===== config.mk =====
export PLATFORM = asap7
export DESIGN_NAME = rv_fetch_queue
export DESIGN_NICKNAME = d
export VERILOG_FILES = /design/src/rtl/rv_fetch_queue.sv
export SDC_FILE = /design/constraint.sdc
export NUM_CORES = 1
export LEC_CHECK = 0
export ABC_AREA = 1
export BUFFER_PORTS_ARGS = -buffer_cell BUFx4_ASAP7_75t_R
export CAP_MARGIN = 20
export CORE_MARGIN = 2.5
export CORE_UTILIZATION = 25
export CORNER = BC
export DETAILED_ROUTE_END_ITERATION = 10
export RECOVER_POWER = 50
export SYNTH_ARGS = -nofsm -noshare
export SYNTH_HDL_FRONTEND = slang
export SYNTH_SLANG_ARGS = --single-unit

===== constraint.sdc =====
# times in ps, capacitances in fF
create_clock -name clk -period 370 [get_ports clk]
set_input_delay 111 -clock clk [delete_from_list [all_inputs] [get_ports clk]]
set_output_delay 111 -clock clk [all_outputs]
set_load 2 [all_outputs]

===== src/rtl/rv_fetch_queue.sv =====
// rv_fetch_queue: sequential instruction fetch with bounded outstanding reads feeding a DEPTH-entry decode queue
// Optional build macro FETCH_QUEUE_BYPASS_EN: an empty queue presents a bus response to decode in the same cycle.
module rv_fetch_queue #(
  parameter int XLEN = 32,
  parameter int DEPTH = 4,
  parameter logic [XLEN-1:0] RVEC = '0,
  parameter int MAX_OS = 2
) (
  input  logic                         clk,
  input  logic                         rst,
  input  logic                         redirect,
  input  logic [XLEN-1:0]              redirect_pc,
  output logic                         mem_req,
  output logic [XLEN-1:0]              mem_addr,
  input  logic                         mem_gnt,
  input  logic                         mem_rvalid,
  input  logic [XLEN-1:0]              mem_rdata,
  input  logic                         mem_err,
  output logic                         inst_valid,
  input  logic                         inst_ready,
  output logic [XLEN-1:0]              inst,
  output logic [XLEN-1:0]              inst_pc,
  output logic                         inst_err,
  output logic [$clog2(MAX_OS+1)-1:0]  os_count
);
  localparam int AW = $clog2(DEPTH);
  localparam int CW = $clog2(DEPTH + 1);
  localparam int OW = $clog2(MAX_OS + 1);
  localparam int PW = (MAX_OS > 1) ? $clog2(MAX_OS) : 1;
  logic [XLEN-1:0] pc_q, pc_d;
  logic [XLEN-1:0] dat_q [DEPTH];
  logic [XLEN-1:0] ipc_q [DEPTH];
  logic [DEPTH-1:0] err_q;
  logic [XLEN-1:0] opc_q [MAX_OS];
  logic [AW-1:0] wp_q, wp_d, rp_q, rp_d;
  logic [CW-1:0] cnt_q, cnt_d;
  logic [OW-1:0] os_q, os_d, drop_q, drop_d;
  logic [PW-1:0] ow_q, ow_d, or_q, or_d;
  logic [XLEN-1:0] resp_pc;
  logic issue, keep, byp, head, pop, take, push;
  // Issue credit, response steering, head presentation and next-state arithmetic
  always_comb begin
    mem_req = !rst && !redirect && (32'(os_q) < 32'(MAX_OS)) && (32'(cnt_q) + 32'(os_q) < 32'(DEPTH));
    mem_addr = pc_q;
    issue = mem_req && mem_gnt;
    keep = mem_rvalid && (drop_q == '0) && !redirect;
    resp_pc = opc_q[or_q];
`ifdef FETCH_QUEUE_BYPASS_EN
    byp = keep && (cnt_q == '0);
`else
    byp = 1'b0;
`endif
    head = cnt_q != '0;
    inst_valid = head || byp;
    inst = head ? dat_q[rp_q] : (byp ? mem_rdata : '0);
    inst_pc = head ? ipc_q[rp_q] : (byp ? resp_pc : '0);
    inst_err = head ? err_q[rp_q] : (byp && mem_err);
    os_count = os_q;
    pop = head && inst_ready && !redirect;
    take = byp && inst_ready;
    push = keep && !take;
    pc_d = redirect ? {redirect_pc[XLEN-1:2], 2'b00} : (issue ? pc_q + XLEN'(4) : pc_q);
    os_d = os_q + OW'(issue) - OW'(mem_rvalid);
    drop_d = redirect ? os_q - OW'(mem_rvalid) : ((mem_rvalid && drop_q != '0) ? drop_q - OW'(1) : drop_q);
    cnt_d = redirect ? '0 : cnt_q + CW'(push) - CW'(pop);
    wp_d = redirect ? '0 : wp_q + AW'(push);
    rp_d = redirect ? '0 : rp_q + AW'(pop);
    ow_d = issue ? ((ow_q == PW'(MAX_OS - 1)) ? '0 : ow_q + PW'(1)) : ow_q;
    or_d = mem_rvalid ? ((or_q == PW'(MAX_OS - 1)) ? '0 : or_q + PW'(1)) : or_q;
  end
  // Control state: fetch PC, queue pointers, outstanding and drop counters
  always_ff @(posedge clk) begin
    if (rst) begin
      pc_q <= RVEC;
      wp_q <= '0;
      rp_q <= '0;
      cnt_q <= '0;
      os_q <= '0;
      drop_q <= '0;
      ow_q <= '0;
      or_q <= '0;
    end else begin
      pc_q <= pc_d;
      wp_q <= wp_d;
      rp_q <= rp_d;
      cnt_q <= cnt_d;
      os_q <= os_d;
      drop_q <= drop_d;
      ow_q <= ow_d;
      or_q <= or_d;
    end
  end
  // Storage: queue entries on push, issue-order PCs on issue; contents are don't-care while unoccupied
  always_ff @(posedge clk) begin
    if (push) begin
      dat_q[wp_q] <= mem_rdata;
      ipc_q[wp_q] <= resp_pc;
      err_q[wp_q] <= mem_err;
    end
    if (issue) opc_q[ow_q] <= pc_q;
  end
endmodule


===== asap7_excerpts/config.mk =====
# Some lines of asap7/config.mk
# The design's config.mk overrides what is set with ?=.
export DONT_USE_CELLS          = *x1p*_ASAP7* *xp*_ASAP7*
export DONT_USE_CELLS          += SDF* ICG*
export IO_PLACER_H             ?= M4
export IO_PLACER_V             ?= M5
export PLACE_DENSITY ?= 0.60
export MIN_ROUTING_LAYER       ?= M2
export MIN_CLK_ROUTING_LAYER   ?= M4
export MAX_ROUTING_LAYER       ?= M7

===== asap7_excerpts/tech.lef =====
# Some lines of asap7/lef/asap7_tech_1x_201209.lef
LAYER M2
  TYPE ROUTING ;
  DIRECTION HORIZONTAL ;
  WIDTH 0.018 ;
  PITCH 0.045 0.036 ;
END M2
LAYER M3
  TYPE ROUTING ;
  DIRECTION VERTICAL ;
  PITCH 0.036 ;
  WIDTH 0.018 ;
END M3
LAYER M4
  TYPE ROUTING ;
  DIRECTION HORIZONTAL ;
  PITCH 0.048 ;
  WIDTH 0.024 ;
END M4
LAYER M5
  TYPE ROUTING ;
  DIRECTION VERTICAL ;
  PITCH 0.048 ;
  WIDTH 0.024 ;
END M5
LAYER M6
  TYPE ROUTING ;
  DIRECTION HORIZONTAL ;
  PITCH 0.064 ;
  WIDTH 0.032 ;
END M6
LAYER M7
  TYPE ROUTING ;
  DIRECTION VERTICAL ;
  PITCH 0.064 ;
  WIDTH 0.032 ;
  TYPE ROUTING ;
  DIRECTION VERTICAL ;
END M7
# Some lines of asap7/lef/asap7sc7p5t_28_R_1x_220121a.lef
SITE asap7sc7p5t
  CLASS CORE ;
  SIZE 0.054 BY 0.270 ;
END asap7sc7p5t

===== asap7_excerpts/setRC.tcl =====
# Some lines of asap7/setRC.tcl
# kohm/um and fF/um, for estimates until the routed wires are extracted.
set_layer_rc -layer M2 -resistance 4.62311E-02 -capacitance 1.84542E-01
set_layer_rc -layer M3 -resistance 3.63251E-02 -capacitance 1.53955E-01
set_layer_rc -layer M4 -resistance 2.03083E-02 -capacitance 1.89434E-01
set_layer_rc -layer M5 -resistance 1.93005E-02 -capacitance 1.71593E-01
set_layer_rc -layer M6 -resistance 1.18619E-02 -capacitance 1.76146E-01
set_layer_rc -layer M7 -resistance 1.25311E-02 -capacitance 1.47030E-01
set_wire_rc -signal -resistance 3.23151E-02 -capacitance 1.73323E-01
set_wire_rc -clock -resistance 5.13971E-02 -capacitance 1.44549E-01

===== asap7_excerpts/cells.lib =====
/* Excerpt of the cell library that the flow read, with its values unchanged. It holds, for a
   selection of cell families, the type with the most total area after synthesis (run 1). Some cells
   of the worst setup path after layout (run 1) are included. Some of that path's arcs have their
   delay table, with only the index points near the path's slews and loads. Where several tables fit
   an arc's edges, the slowest sets its delay; tables that set no delay on this path are left out.
   All files have the units and conditions of the first. Everything else is left out. */
/* asap7/lib/NLDM/asap7sc7p5t_AO_RVT_FF_nldm_211120.lib.gz */
library (asap7sc7p5t_AO_RVT_FF_nldm_211120) {
  delay_model : table_lookup;
  capacitive_load_unit (1,ff);
  leakage_power_unit : "1pW";
  time_unit : "1ps";
  voltage_unit : "1V";
  nom_temperature : 0;
  nom_voltage : 0.77;
  operating_conditions (PVT_0P77V_0C) {
    process : 1;
    temperature : 0;
    voltage : 0.77;
  }
  lu_table_template (delay_template_7x7_x1) {
    variable_1 : input_net_transition;
    variable_2 : total_output_net_capacitance;
  }
  cell (AO21x1_ASAP7_75t_R) {
    area : 0.08748;
    leakage_power () {
      value : 82.0151;
    }
    pin (Y) {
      direction : output;
      function : "(A1 * A2) + (B)";
      timing () {
        related_pin : "B";
        timing_sense : positive_unate;
        timing_type : combinational;
        when : "(!A1 * A2)";
        cell_fall (delay_template_7x7_x1) {
          index_1 ("5, 10, 20, 40, 80, 160");
          index_2 ("0.72, 1.44, 2.88");
          values ( \
            "14.9859, 17.1689, 20.9613", \
            "16.1007, 18.2854, 22.0666", \
            "18.1893, 20.3957, 24.1997", \
            "21.4145, 23.7052, 27.5874", \
            "26.231, 28.6314, 32.6428", \
            "33.7709, 36.3984, 40.5847" \
          );
        }
      }
    }
    pin (A1) {
      direction : input;
      capacitance : 0.620008;
    }
    pin (A2) {
      direction : input;
      capacitance : 0.634173;
    }
    pin (B) {
      direction : input;
      capacitance : 0.634463;
    }
  }
}
/* asap7/lib/NLDM/asap7sc7p5t_INVBUF_RVT_FF_nldm_220122.lib.gz */
library (asap7sc7p5t_INVBUF_RVT_FF_nldm_211120) {
  lu_table_template (delay_template_7x7_x1) {
    variable_1 : input_net_transition;
    variable_2 : total_output_net_capacitance;
  }
  cell (BUFx2_ASAP7_75t_R) {
    area : 0.0729;
    leakage_power () {
      value : 86.9786;
    }
    pin (Y) {
      direction : output;
      function : "A";
    }
    pin (A) {
      direction : input;
      capacitance : 0.577042;
    }
  }
  cell (BUFx4_ASAP7_75t_R) {
    area : 0.10206;
    pin (Y) {
      direction : output;
      function : "A";
      timing () {
        related_pin : "A";
        timing_sense : positive_unate;
        timing_type : combinational;
        cell_rise (delay_template_7x7_x1) {
          index_1 ("10, 20, 40");
          index_2 ("2.88, 5.76");
          values ( \
            "19.4929, 22.2241", \
            "22.6094, 25.2545", \
            "27.7883, 30.476" \
          );
        }
      }
    }
    pin (A) {
      direction : input;
      capacitance : 0.581966;
    }
  }
  cell (INVx3_ASAP7_75t_R) {
    area : 0.0729;
    pin (Y) {
      direction : output;
      function : "!A";
      timing () {
        related_pin : "A";
        timing_sense : negative_unate;
        timing_type : combinational;
        cell_fall (delay_template_7x7_x1) {
          index_1 ("10, 20, 40, 80");
          index_2 ("5.76, 11.52, 23.04");
          values ( \
            "8.99894, 13.435, 22.4194", \
            "11.5694, 16.7122, 25.6521", \
            "14.8628, 21.7159, 32.1808", \
            "18.9832, 28.1473, 41.9186" \
          );
        }
      }
    }
    pin (A) {
      direction : input;
      capacitance : 1.95945;
    }
  }
}
/* asap7/lib/NLDM/asap7sc7p5t_SIMPLE_RVT_FF_nldm_211120.lib.gz */
library (asap7sc7p5t_SIMPLE_RVT_FF_nldm_250407) {
  cell (NOR2x1_ASAP7_75t_R) {
    area : 0.08748;
    cell_leakage_power : 45.8729;
    leakage_power () {
      value : 45.8729;
    }
    pin (Y) {
      direction : output;
      function : "(!A * !B)";
    }
    pin (A) {
      direction : input;
      capacitance : 1.08944;
    }
    pin (B) {
      direction : input;
      capacitance : 1.10419;
    }
  }
}
/* asap7/lib/NLDM/asap7sc7p5t_SEQ_RVT_FF_nldm_220123.lib */
library (asap7sc7p5t_SEQ_RVT_FF_nldm_220123) {
  lu_table_template (delay_template_7x7) {
    variable_1 : input_net_transition;
    variable_2 : total_output_net_capacitance;
  }
  cell (DFFHQNx1_ASAP7_75t_R) {
    area : 0.2916;
    leakage_power () {
      value : 150.698;
    }
    pin (QN) {
      direction : output;
      function : "IQN";
    }
    pin (CLK) {
      direction : input;
      capacitance : 0.52201;
    }
    pin (D) {
      direction : input;
      capacitance : 0.62135;
    }
    ff (IQN,IQNN) {
      clocked_on : "CLK";
      next_state : "!D";
    }
  }
  cell (DFFHQNx2_ASAP7_75t_R) {
    area : 0.30618;
    pin (QN) {
      direction : output;
      function : "IQN";
      timing () {
        related_pin : "CLK";
        timing_sense : non_unate;
        timing_type : rising_edge;
        cell_rise (delay_template_7x7) {
          index_1 ("5, 10, 20");
          index_2 ("2.88, 5.76, 11.52");
          values ( \
            "43.2268, 49.3688, 59.2733", \
            "44.7913, 50.9558, 60.8703", \
            "47.3786, 53.5183, 63.422" \
          );
        }
      }
    }
    pin (CLK) {
      direction : input;
      capacitance : 0.521959;
    }
    pin (D) {
      direction : input;
      capacitance : 0.621553;
    }
    ff (IQN,IQNN) {
      clocked_on : "CLK";
      next_state : "!D";
    }
  }
}

Word level (Yosys, flattened, before mapping)
Memory sizes are Yosys's and may differ from the RTL's. A register that Yosys moved wholly into a read port is not among the register bits.
Index checks and enable logic that the tools add are counted.
{ "op_classes": {"addsub": 12, "order_cmp": 5, "muxes": 22, "n_reduce_logical": 18} }
{ "ops": {"columns": ["operator", "n"], "rows": [
  ["$mux W32", 4],
  ["$add A32 B3 Y32 const B", 1],
  ["$mux W1", 11],
  ["$logic_and A1 B1 Y1", 10],
  ["$mux W2", 4],
  ["$add A2 B1 Y2", 3],
  ["$lt A2 B3 Y1 const B", 2],
  ["$reduce_bool A2 Y1", 3],
  ["$add A3 B2 Y4", 1],
  ["$bwmux W4", 1],
  ["$lt A4 B3 Y1 const B", 1],
  ["$sub A2 B1 Y2", 2],
  ["$add A3 B1 Y3", 1],
  ["$reduce_bool A3 Y1", 1],
  ["$sub A3 B1 Y3", 1],
  ["$add A1 B1 Y1 const B", 2],
  ["$bmux W1 S2", 1],
  ["$demux W1 S2", 1],
  ["$ge A2 B1 Y1 const B", 1],
  ["$logic_not A1 Y1", 2],
  ["$logic_not A2 Y1", 1],
  ["$lt A2 B2 Y1 const B", 1],
  ["$reduce_or A2 Y1", 1],
  ["$sub A2 B1 Y2 const B", 1]
]} }
{ "totals": {"ff_bits": 49, "mem_bits_rw": 320, "elab_cells": 70, "mem_count": 3} }
{ "memory_table": {"columns": ["name", "words", "word_bits", "read_ports", "rd_clocked_by_memory_dff", "write_ports", "line_no", "text"], "rows": [
  ["dat_q", 4, 32, 1, 1, 1, "31", "logic [XLEN-1:0] dat_q [DEPTH];"],
  ["ipc_q", 4, 32, 1, 1, 1, "32", "logic [XLEN-1:0] ipc_q [DEPTH];"],
  ["opc_q", 2, 32, 1, 1, 1, "34", "logic [XLEN-1:0] opc_q [MAX_OS];"]
]} }

Logic depth before layout (Yosys ltp)
Gate-level depths: netlist (run 1).
{ "depth": {"ltp_word": 7, "ltp_mapped": 12} }

Least setup slack after synthesis (run 1)
No wires, ideal clock.
{ "synth_path": {"path_type": "input -> register", "from": "in redirect", "to": "reg cnt_q[2]", "arrival_ps": 288.8, "required_time_ps": 354.9, "slack_ps": 66.1, "path_stages": 11, "n_path_buf": 2, "cell_sequence": "BUFx6f INVx1 BUFx2 AND3x1 NAND2x1 AO21x1 INVx1 FAx1 NAND2x1 AND2x2 OA21x2"} }
{ "synth_between": {"elab_chain_cells": 4, "word_cells_on_any_way": 6} }
{ "synth_rtl": {"columns": ["element", "line_no", "text"], "rows": [
  ["from (decl)", "11", "input logic redirect,"],
  ["$logic_not A1 Y1", "46, 59", null],
  ["$logic_and A1 B1 Y1", "46", "keep = mem_rvalid && (drop_q == '0) && !redirect;"],
  ["$add A3 B1 Y3", "65", "cnt_d = redirect ? '0 : cnt_q + CW'(push) - CW'(pop);"],
  ["$sub A3 B1 Y3", "65", null],
  ["to (signal assigned)", "86", "cnt_q <= cnt_d;"],
  ["to (decl)", "36", "logic [CW-1:0] cnt_q, cnt_d;"]
]} }
Several ways; a longest one is shown, not always the timed one.
A chain may end at the register's enable or synchronous reset.

The excerpt's cells in the synthesized netlist (run 1)
{ "synth_cells_by_type": {"columns": ["cell", "n", "area_um2"], "rows": [
  ["DFFHQNx1", 356, 103.810],
  ["AO21x1", 575, 50.301],
  ["NOR2x1", 352, 30.793],
  ["BUFx2", 107, 7.800],
  ["INVx3", 2, 0.146],
  ["other types (26)", 463, 45.023],
  ["total", 1855, 237.873]
]} }

Slew, load and delay along the final worst setup path (run 1)
Loads are pin plus wire capacitance. Wire resistance can move a delay away from a plain table lookup.
{ "layout_path_start": {"path_type": "register -> output", "launch_clk_at_ps": 69.4} }
{ "layout_arcs": {"columns": ["cell", "pins", "edges", "input_wire_delay_ps", "in_slew_ps", "fanout", "load_cap_fF", "cell_delay_ps"], "rows": [
  ["DFFHQNx2", "CLK->QN", "rise->rise", 0.0, 13.7, 2, 3.37, 46.7],
  ["INVx3", "A->Y", "rise->fall", 0.2, 21.9, 19, 20.38, 20.2],
  ["BUFx6f", "A->Y", "fall->fall", 0.7, 42.6, 24, 23.53, 24.8],
  ["AO21x1", "B->Y", "fall->fall", 16.8, 57.2, 1, 0.78, 23.6],
  ["AO21x1", "B->Y", "fall->fall", 0.1, 8.6, 1, 1.38, 17.7],
  ["AOI21x1", "A1->Y", "fall->rise", 0.1, 11.1, 1, 1.22, 9.6],
  ["BUFx4", "A->Y", "rise->rise", 0.2, 20.6, 1, 2.53, 22.4]
]} }
{ "layout_path_end": {"arrival_ps": 253.1, "required_time_ps": 259.0, "slack_ps": 5.9} }

==> results.cfg, run 1 <==
[run_status]
status = finished clean

[placed_design]
dp_slack_ps = 35.64
gp_congestion = 0.5403
hpwl_mm = 3.970
dp.cells = 2209
port_buffers = 165

[clock_network]
clk_path_buf_depth = 3
root_buffer = BUFx8
clk_pin_slew_worst_paths_ps = 14
numCtsBuffers = 20
cts_tree = built
worstSkewPairLatency_ps = 71
cts_sinks = 356
htree_levels = 1

[timing]
drv_slew = 0
hold_viol = 0
finClkSkew_ps = 6.774
setup_ws_ps = 5.926
setup_violations = 0
rsz0062_at_grt = yes
fin_crit_sh_pct = 98.40
max_slew.worst_pin.slew_ps = 246.2
hold_slack_ps = 42.83
fmax_mhz = 2747
period_needed_ps = 364.1
max-slew-margin-rel_pct = 23.07

[setup_path]
crit_path_start_kind = flip-flop
path_max_fanout = 24
path_common_cell = AO21x1
crit_cells = 6
required_ps = 259
reg2reg_depth = 5
critical-path-top-delay-family = buffers and inverters
crit_type = reg -> out
cpMaxStageDelayCell = DFFHQNx2
critPathArrivalTime_ps = 253
crit_buf_inv = 3
path_cells = INVx3 > BUFx6f > AO21x1 > AO21x1 > AOI21x1 > BUFx4
endpoint_kind = output port
crit_path_max_incr_delay_ps = 47
r2r_slack_ps = 62

[floorplanning]
rows = 113
num_io_pins = 172
initial_utilization_pct = 25.33
die_w_microns = 35.85
dieArea_sq_um = 1285
die_y_microns = 35.85
core-area_sq_um = 939.1

[cells_and_area]
fillers = 4046
synthToLayoutAreaGrowth_pct = 12.58
regArea_sq_um = 103.9
multi_input_area_sq_um = 118.2
diodes = 0
num-nets-final = 2037
drive_gt1_share_pct = 17.89
fin_cells = 2262

[detailed_routing]
postRouteAntennaNets = 0
drc = 0
wire_per_inst_microns = 2.637
m4_wirelength_microns = 664
vias_per_cell = 7.199
drtIter0Drc = 359
wl_m3_mm = 2.616
first_pass_iters = 4
finalWirelength_mm = 5.965
vias = 16285
wirelength_m2_mm = 2.549

[pwr]
p_comb_share_pct = 20.2
sw_frac_of_total_pct = 27.08
p_sw_mw = 1.077
internal-power_mw = 2.901
pwr-share-seq_pct = 51.2
power.density_nw_per_um2 = 14860
ir_drop_v = 0.005238
pwr-share-clk_pct = 28.5
p_leak_nw = 163.7

[yosys]
yosys-top-cells-count = 575 x AO21x1, 356 x DFFHQNx1, 352 x NOR2x1, 107 x BUFx2, 99 x AOI21x1
yosysWarnings = 1
yosys-top-cells-area = DFFHQNx1 44%, AO21x1 21%, NOR2x1 13%
mappedNetlistArea_sq_um = 237.9
synth_seq_area_share_pct = 43.64
syn-instance-count = 1855
yosys.cell_count.top_type = AO21x1
synth_ff_type = DFFHQNx1
avgSynthCellArea_sq_um = 0.1282
async_flop_share_pct = 0
ys_ff_latch = 356
yosys.area.top_type = DFFHQNx1
synth_cell_types = 31
synth_top_area_share_pct = 43.64

[global_routing]
gr-usage-all-layers_pct = 5.223
grt_max_degree = 81
grt_pass1_wl_mm = 8.596
gr-total-overflow = 0
grt_pass1_vias = 14633

[job]
cap_violations = 0

[min_path]
hp-class = reg -> reg
holdPathStages = 1
## cell families after synthesis
kind of cell | after synthesis | synth area share (%)
AND/OR/NAND/NOR | 491 | 18.84
AO/OA/AOI/OAI | 762 | 30.37
flip-flops | 356 | 43.64
other | 1 | 0.01839
adder cells (fa/ha/maj) | 1 | 0.08581
buffers and inverters | 237 | 6.577
XOR/XNOR | 7 | 0.4720
## flip-flops by register name (all words and copies together) (netlist names), named ones only
signal / flops
cnt_q: 3
dat_q: 128
drop_q: 2
err_q: 4
ipc_q: 120
mem_addr: 30
opc_q: 60
or_q: 1
os_count: 2
ow_q: 1
rp_q: 2
wp_q: 2
## per-layer routing
layer	up-vias	part of all wire, %	global-route usage (%)
M7	-	0	0
M6	0	0	0
M5	0	2.3	0.7393
M4	100	11	2.342
M3	815	44	9.634
M2	8984	43	12.79
M1	6386	-	-
## path summary, 6_finish.rpt
path,startpoint,endpoint
max,rp_q[1]$_SDFF_PP0_,inst[10]
min,or_q$_SDFFE_PP0P_,flip-flop
max reg2reg,drop_q[0]$_SDFFE_PP0P_,ipc_q[2][20]$_DFFE_PP_
min reg2reg,or_q$_SDFFE_PP0P_,flip-flop
## power groups by stage
stage	Combinational, mW	Sequential, mW	Clock, mW
floorplan	0.683	2.06	0
global placement	0.791	2.08	0
CTS	0.809	2.04	1.15
detailed placement	0.801	2.09	0
finish	0.805	2.04	1.13
global route	0.847	2.05	1.19
## per-stage QoR
step	power [mW]	util, %	instance area [sq um]	setup TNS [ps]
after floorplan	2.747	-	238.0	0
after global placement	2.875	27.44	257.7	0
after detailed placement	2.888	27.44	257.7	0
after CTS	4.000	28.52	267.8	0
after global routing	4.089	28.52	267.8	-13.26
final	3.978	28.52	267.8	0
## worst reg2reg max path, stage delays in order, from the launching register on
cell,delay [ps]
DFFHQNx1,43
AND4x1,40
AND3x1,120
BUFx2,64
NOR2x1,18
AO21x1,17
## layout by cell type, fill, tap and decap left out, types with 4 or more instances in the layout
| cell type | synthesis | final |
|---|---|---|
| NAND3x1 | 15 | 15 |
| BUFx3 | 30 | 15 |
| XOR2x2 | 7 | 7 |
| AND2x2 | 14 | 14 |
| OA21x2 | 48 | 48 |
| BUFx8 | 0 | 5 |
| BUFx16f | 0 | 18 |
| DFFHQNx1 | 356 | 353 |
| OR2x2 | 4 | 4 |
| AO21x1 | 575 | 575 |
| BUFx4 | 0 | 164 |
| OAI21x1 | 12 | 12 |
| TIELOx1 | 1 | 4 |
| AND3x1 | 12 | 12 |
| INVx1 | 90 | 89 |
| NOR2x1 | 352 | 353 |
| INVx3 | 2 | 5 |
| NOR2x2 | 5 | 4 |
| AOI21x1 | 99 | 99 |
| AOI22x1 | 25 | 25 |
| BUFx6f | 7 | 14 |
| BUFx12f | 0 | 6 |
| NAND2x1 | 76 | 77 |
| BUFx2 | 107 | 25 |
| BUFx4f | 1 | 7 |
## repair_timing
action,4_1_cts,5_1_grt
pin swaps,9,19
endpoints found under the setup margin,63,61
gates resized for setup,21,26
setup buffers,7,3
cloned,2,6
hold buffers,0,0
## final cells by class
class | count | share of cell area (%)
Clock buffer | 28 | 2.815
Sequential cell | 356 | 38.78
Inverter | 92 | 1.557
Clock inverter | 8 | 0.3757
Tie cell | 4 | 0.06533
Multi-Input combinational cell | 1261 | 44.16
Tap cell | 283 | 3.082
Timing Repair Buffer | 230 | 9.169
No activity file was read; power rests on OpenSTA's default activity.
==> run 2, diff against run 1 <==
- CAP_MARGIN: 20 -> 40
- CORE_ASPECT_RATIO: not set -> 0.75
- CORE_MARGIN: 2.5 -> 1
==> results.cfg, run 2 (synthesized netlist as in run 1, its figures left out) <==
[timing]
drv_slew = 0
max_slew.worst_pin.slew_ps = 136.1
setup_violations = 0
rsz0062_at_grt = yes
max-slew-margin-rel_pct = 57.46
finClkSkew_ps = 8.242
fmax_mhz = 2773
hold_viol = 0
fin_crit_sh_pct = 97.47
period_needed_ps = 360.6

[detailed_routing]
first_pass_iters = 4
drtIter0Drc = 325
vias = 16538
postRouteAntennaNets = 0
drc = 0
wire_per_inst_microns = 2.573
finalWirelength_mm = 5.723
vias_per_cell = 7.436

[cells_and_area]
regArea_sq_um = 103.9
fillers = 4021
layout_common_cells = 575 x AO21x1, 352 x NOR2x1, 352 x DFFHQNx1
largest_register = dat_q
fin_cells = 2224
largestRegisters = dat_q: 128 flops, ipc_q: 120 flops, opc_q: 60 flops
largest_reg_flops = 128
diodes = 0
layout_commonest_cell = AO21x1
synthToLayoutAreaGrowth_pct = 12.96
num-nets-final = 2037
drive_gt1_share_pct = 18.40
multi_input_area_sq_um = 118.9
fin_util_pct = 28.54

[global_routing]
grt_max_degree = 65
grt_pass1_wl_mm = 8.478
gr-usage-all-layers_pct = 6.099
gr-total-overflow = 0
grt_pass1_vias = 15359

[run_status]
status = finished clean

[setup_path]
path_max_fanout = 24
critPathArrivalTime_ps = 250
crit_path_start_kind = flip-flop
required_ps = 259
endpoint_kind = output port
crit_type = reg -> out

[placed_design]
gp_congestion = 0.5509
hpwl_mm = 3.838
port_buffers = 165
dp.cells = 2174

[clock_network]
root_buffer = BUFx8
htree_levels = 1
numCtsBuffers = 20
cts_sinks = 356
cts_tree = built
clk_pin_slew_worst_paths_ps = 15
worstSkewPairLatency_ps = 71
clk_path_buf_depth = 3

[floorplanning]
initial_utilization_pct = 25.26
rows = 98
die_w_microns = 37.62
core-area_sq_um = 941.6
dieArea_sq_um = 1080
die_y_microns = 28.71
num_io_pins = 172

[pwr]
ir_drop_v = 0.004517
power.density_nw_per_um2 = 14690
p_leak_nw = 167.9

[job]
cap_violations = 0

[min_path]
hp-class = reg -> reg
## run 2: changes by cell type in the layout (fill, tap and decap cells not counted), sizes merged
cell / before / now
INV: 99 / 95
BUF: 258 / 261
## run 2: worst max-delay path: stages (launching register included)
cell      delay, ps
DFFHQNx2         52
INVx5            19
BUFx6f           27
AO21x1           18
AO21x1           17
AOI21x1           9
BUFx4            21
## run 2: cell type report
class / count / share of cell area, %
Clock inverter: 3 / 0.2062
Multi-Input combinational cell: 1261 / 44.25
Timing Repair inverter: 1 / 0.03256
Tie cell: 4 / 0.06511
Inverter: 92 / 1.584
Sequential cell: 356 / 38.66
Timing Repair Buffer: 229 / 9.664
Tap cell: 246 / 2.670
Clock buffer: 32 / 2.870
## run 2: path summary, 6_finish.rpt
kind	start	to	slack, ps	cells after the start
worst max-delay path	rp_q[1]$_SDFF_PP0_	inst[15]	9	6
worst min-delay path	or_q$_SDFFE_PP0P_	or_q$_SDFFE_PP0P_	44	1
worst max register to register	os_count[0]$_SDFF_PP0_	opc_q[1][5]$_DFFE_PP_	120	7
worst min register to register	or_q$_SDFFE_PP0P_	or_q$_SDFFE_PP0P_	44	1
## run 2: through the flow
stage	total power [mW]	instance area, sq um	setup TNS (ps)	hold WS [ps]	setup slack, ps
floorplan	2.747	238.0	0	41.53	66.09
global placement	2.875	257.3	0	42.44	31.94
detailed placement	2.887	257.3	0	43.49	31.09
CTS	3.968	266.8	0	43.74	0.8907
global route	4.053	268.7	-1.461	44.53	-1.070
finish	3.948	268.7	0	43.70	9.361
## run 2: timing repair
action	CTS	global route
setup buffers	4	6
hold buffers	0	0
pin swaps	2	21
resized for setup	7	32
setup endpoints to repair	61	56
cloned	2	3
## run 2: layer usage
metal | track usage, % | up-vias | wire length, microns
M5 | 1.189 | 2 | 188
M3 | 12.02 | 849 | 2661
M4 | 1.696 | 160 | 485
M6 | 0 | 0 | 0
M7 | 0 | - | 0
M2 | 14.85 | 9141 | 2386
M1 | - | 6386 | -
## run 2: where the power goes
group	total [mW]	leakage (nW)	internal [mW]	switching, mW
logic	0.805	109	0.454	0.351
registers	2.04	51.4	1.86	0.180
clock network	1.11	7.82	0.582	0.524
==> run 3, diff against run 2 <==
- BUFFER_PORTS_ARGS: -buffer_cell BUFx4_ASAP7_75t_R -> not set
- DONT_BUFFER_PORTS: not set -> 1
==> results.cfg, run 3 (synthesized netlist as in run 1, its figures left out) <==
[setup_path]
reg2reg_depth = 5
startpoint = rp_q[0]$_SDFF_PP0_
r2r-start = drop_q[0]$_SDFFE_PP0P_
critPathArrivalTime_ps = 255
crit_path_max_incr_delay_ps = 51
crit_path_start_kind = flip-flop
crit_type = reg -> out
cp-endpoint = inst_pc[14]
path_max_fanout = 50
r2r-end = dat_q[1][24]$_DFFE_PP_
required_ps = 259
path_cells = BUFx3 > BUFx6f > AO21x1 > AO21x1 > AOI21x1
cpMaxStageDelayCell = DFFHQNx2
r2r_slack_ps = 44
path_common_cell = AO21x1
endpoint_kind = output port

[detailed_routing]
drc = 0
finalWirelength_mm = 5.498
vias_per_cell = 7.606
vias = 15539
first_pass_iters = 4
postRouteAntennaNets = 0
wire_per_inst_microns = 2.691
drtIter0Drc = 304

[pwr]
ir_drop_v = 0.004612
power.density_nw_per_um2 = 15700
power_mw = 3.889
p_leak_nw = 145.8

[cells_and_area]
drive_gt1_share_pct = 9.738
synthToLayoutAreaGrowth_pct = 4.094
largestRegisters = dat_q: 128 flops, ipc_q: 120 flops, opc_q: 60 flops
diodes = 0
fin_util_pct = 26.30
layout_common_cells = 575 x AO21x1, 353 x NOR2x1, 352 x DFFHQNx1
layout_commonest_cell = AO21x1
largest_register = dat_q
largest_reg_flops = 128
num-nets-final = 1855

[floorplanning]
die_y_microns = 28.71
num_io_pins = 172
dieArea_sq_um = 1080
die_w_microns = 37.62
core-area_sq_um = 941.6
rows = 98
initial_utilization_pct = 25.26

[timing]
drv_slew = 0
fin_crit_sh_pct = 98.85
finalSetupTns_ps = 0
hold_viol = 0
max-slew-margin-rel_pct = 26.26
setup_violations = 0
max_slew.worst_pin.slew_ps = 236.0
finClkSkew_ps = 8.260
period_needed_ps = 365.8
fmax_mhz = 2734
hold_slack_ps = 33.49
rsz0062_at_grt = no

[clock_network]
root_buffer = BUFx8
cts_sinks = 356
htree_levels = 1
cts_tree = built
cts_hold_buf = 0
worstSkewPairLatency_ps = 72
numCtsBuffers = 20
clk_pin_slew_worst_paths_ps = 20
clk_path_buf_depth = 3

[global_routing]
grt_max_degree = 51
gr-total-overflow = 0
grt_pass1_wl_mm = 8.209
grt_pass1_vias = 14502
gr-usage-all-layers_pct = 5.942

[job]
cap_violations = 0

[placed_design]
gp_congestion = 0.5509
port_buffers = 0
hpwl_mm = 3.823

[min_path]
hp-class = in -> reg

[run_status]
status = finished clean
## run 3: timing repair
| action | CTS | global route |
|---|---|---|
| setup endpoints to repair | 57 | 57 |
| cloned | 0 | 0 |
| gates resized for setup | 6 | 12 |
| setup buffers | 0 | 4 |
| pin swaps | 0 | 2 |
## run 3: how the worst min path moves through the flow
stage                           start  slack, ps  depth (start not counted)                         to
finish                  mem_rdata[14]         33                          1     dat_q[3][14]$_DFFE_PP_
global route                      rst         31                          1  mem_addr[29]$_SDFFE_PP0P_
CTS                               rst         30                          1  mem_addr[29]$_SDFFE_PP0P_
detailed placement  or_q$_SDFFE_PP0P_         43                          1          or_q$_SDFFE_PP0P_
global placement    or_q$_SDFFE_PP0P_         43                          1          or_q$_SDFFE_PP0P_
floorplan           or_q$_SDFFE_PP0P_         42                          1                  flip-flop
## run 3: area by class of cell
cell class,count,area (sq um)
inverter,92,4.199
clock buffer,26,7.144
clock inverter,10,1.560
tie,4,0.1750
multi-input combinational,1261,118.2
tap,246,7.173
sequential,356,103.9
timing repair buffer,48,5.249
fill,3980,694.0
## run 3: power by group
group / internal (mW) / switching [mW]
Sequential: 1.86 / 0.179
Clock: 0.571 / 0.559
Combinational: 0.397 / 0.325
Total: 2.82 / 1.06
## run 3: per-stage QoR
| step | cell area (sq um) | std cells | setup slack (ps) |
|---|---|---|---|
| after floorplan | 238.0 | 1858 | 66.09 |
| after global routing | 247.6 | 2043 | 0.1791 |
| final | 247.6 | 2043 | 4.245 |
| after global placement | 239.8 | 2003 | 32.09 |
| after detailed placement | 239.8 | 2003 | 31.53 |
| after CTS | 248.7 | 2039 | -2.175 |
## run 3: critical path, delay by kind of cell (launching register included)
| kind | cells | cell delay [ps] |
|---|---|---|
| AO/OA/AOI/OAI | 3 | 65 |
| flip-flops | 1 | 51 |
| buffers and inverters | 2 | 37 |
## run 3: routing by layer
metal / global-route usage, % / routed length (microns)
M2: 14.00 / 2201
M3: 11.79 / 2567
M4: 1.942 / 517
M5: 1.274 / 212
M6: 0 / 0
M7: 0 / 0
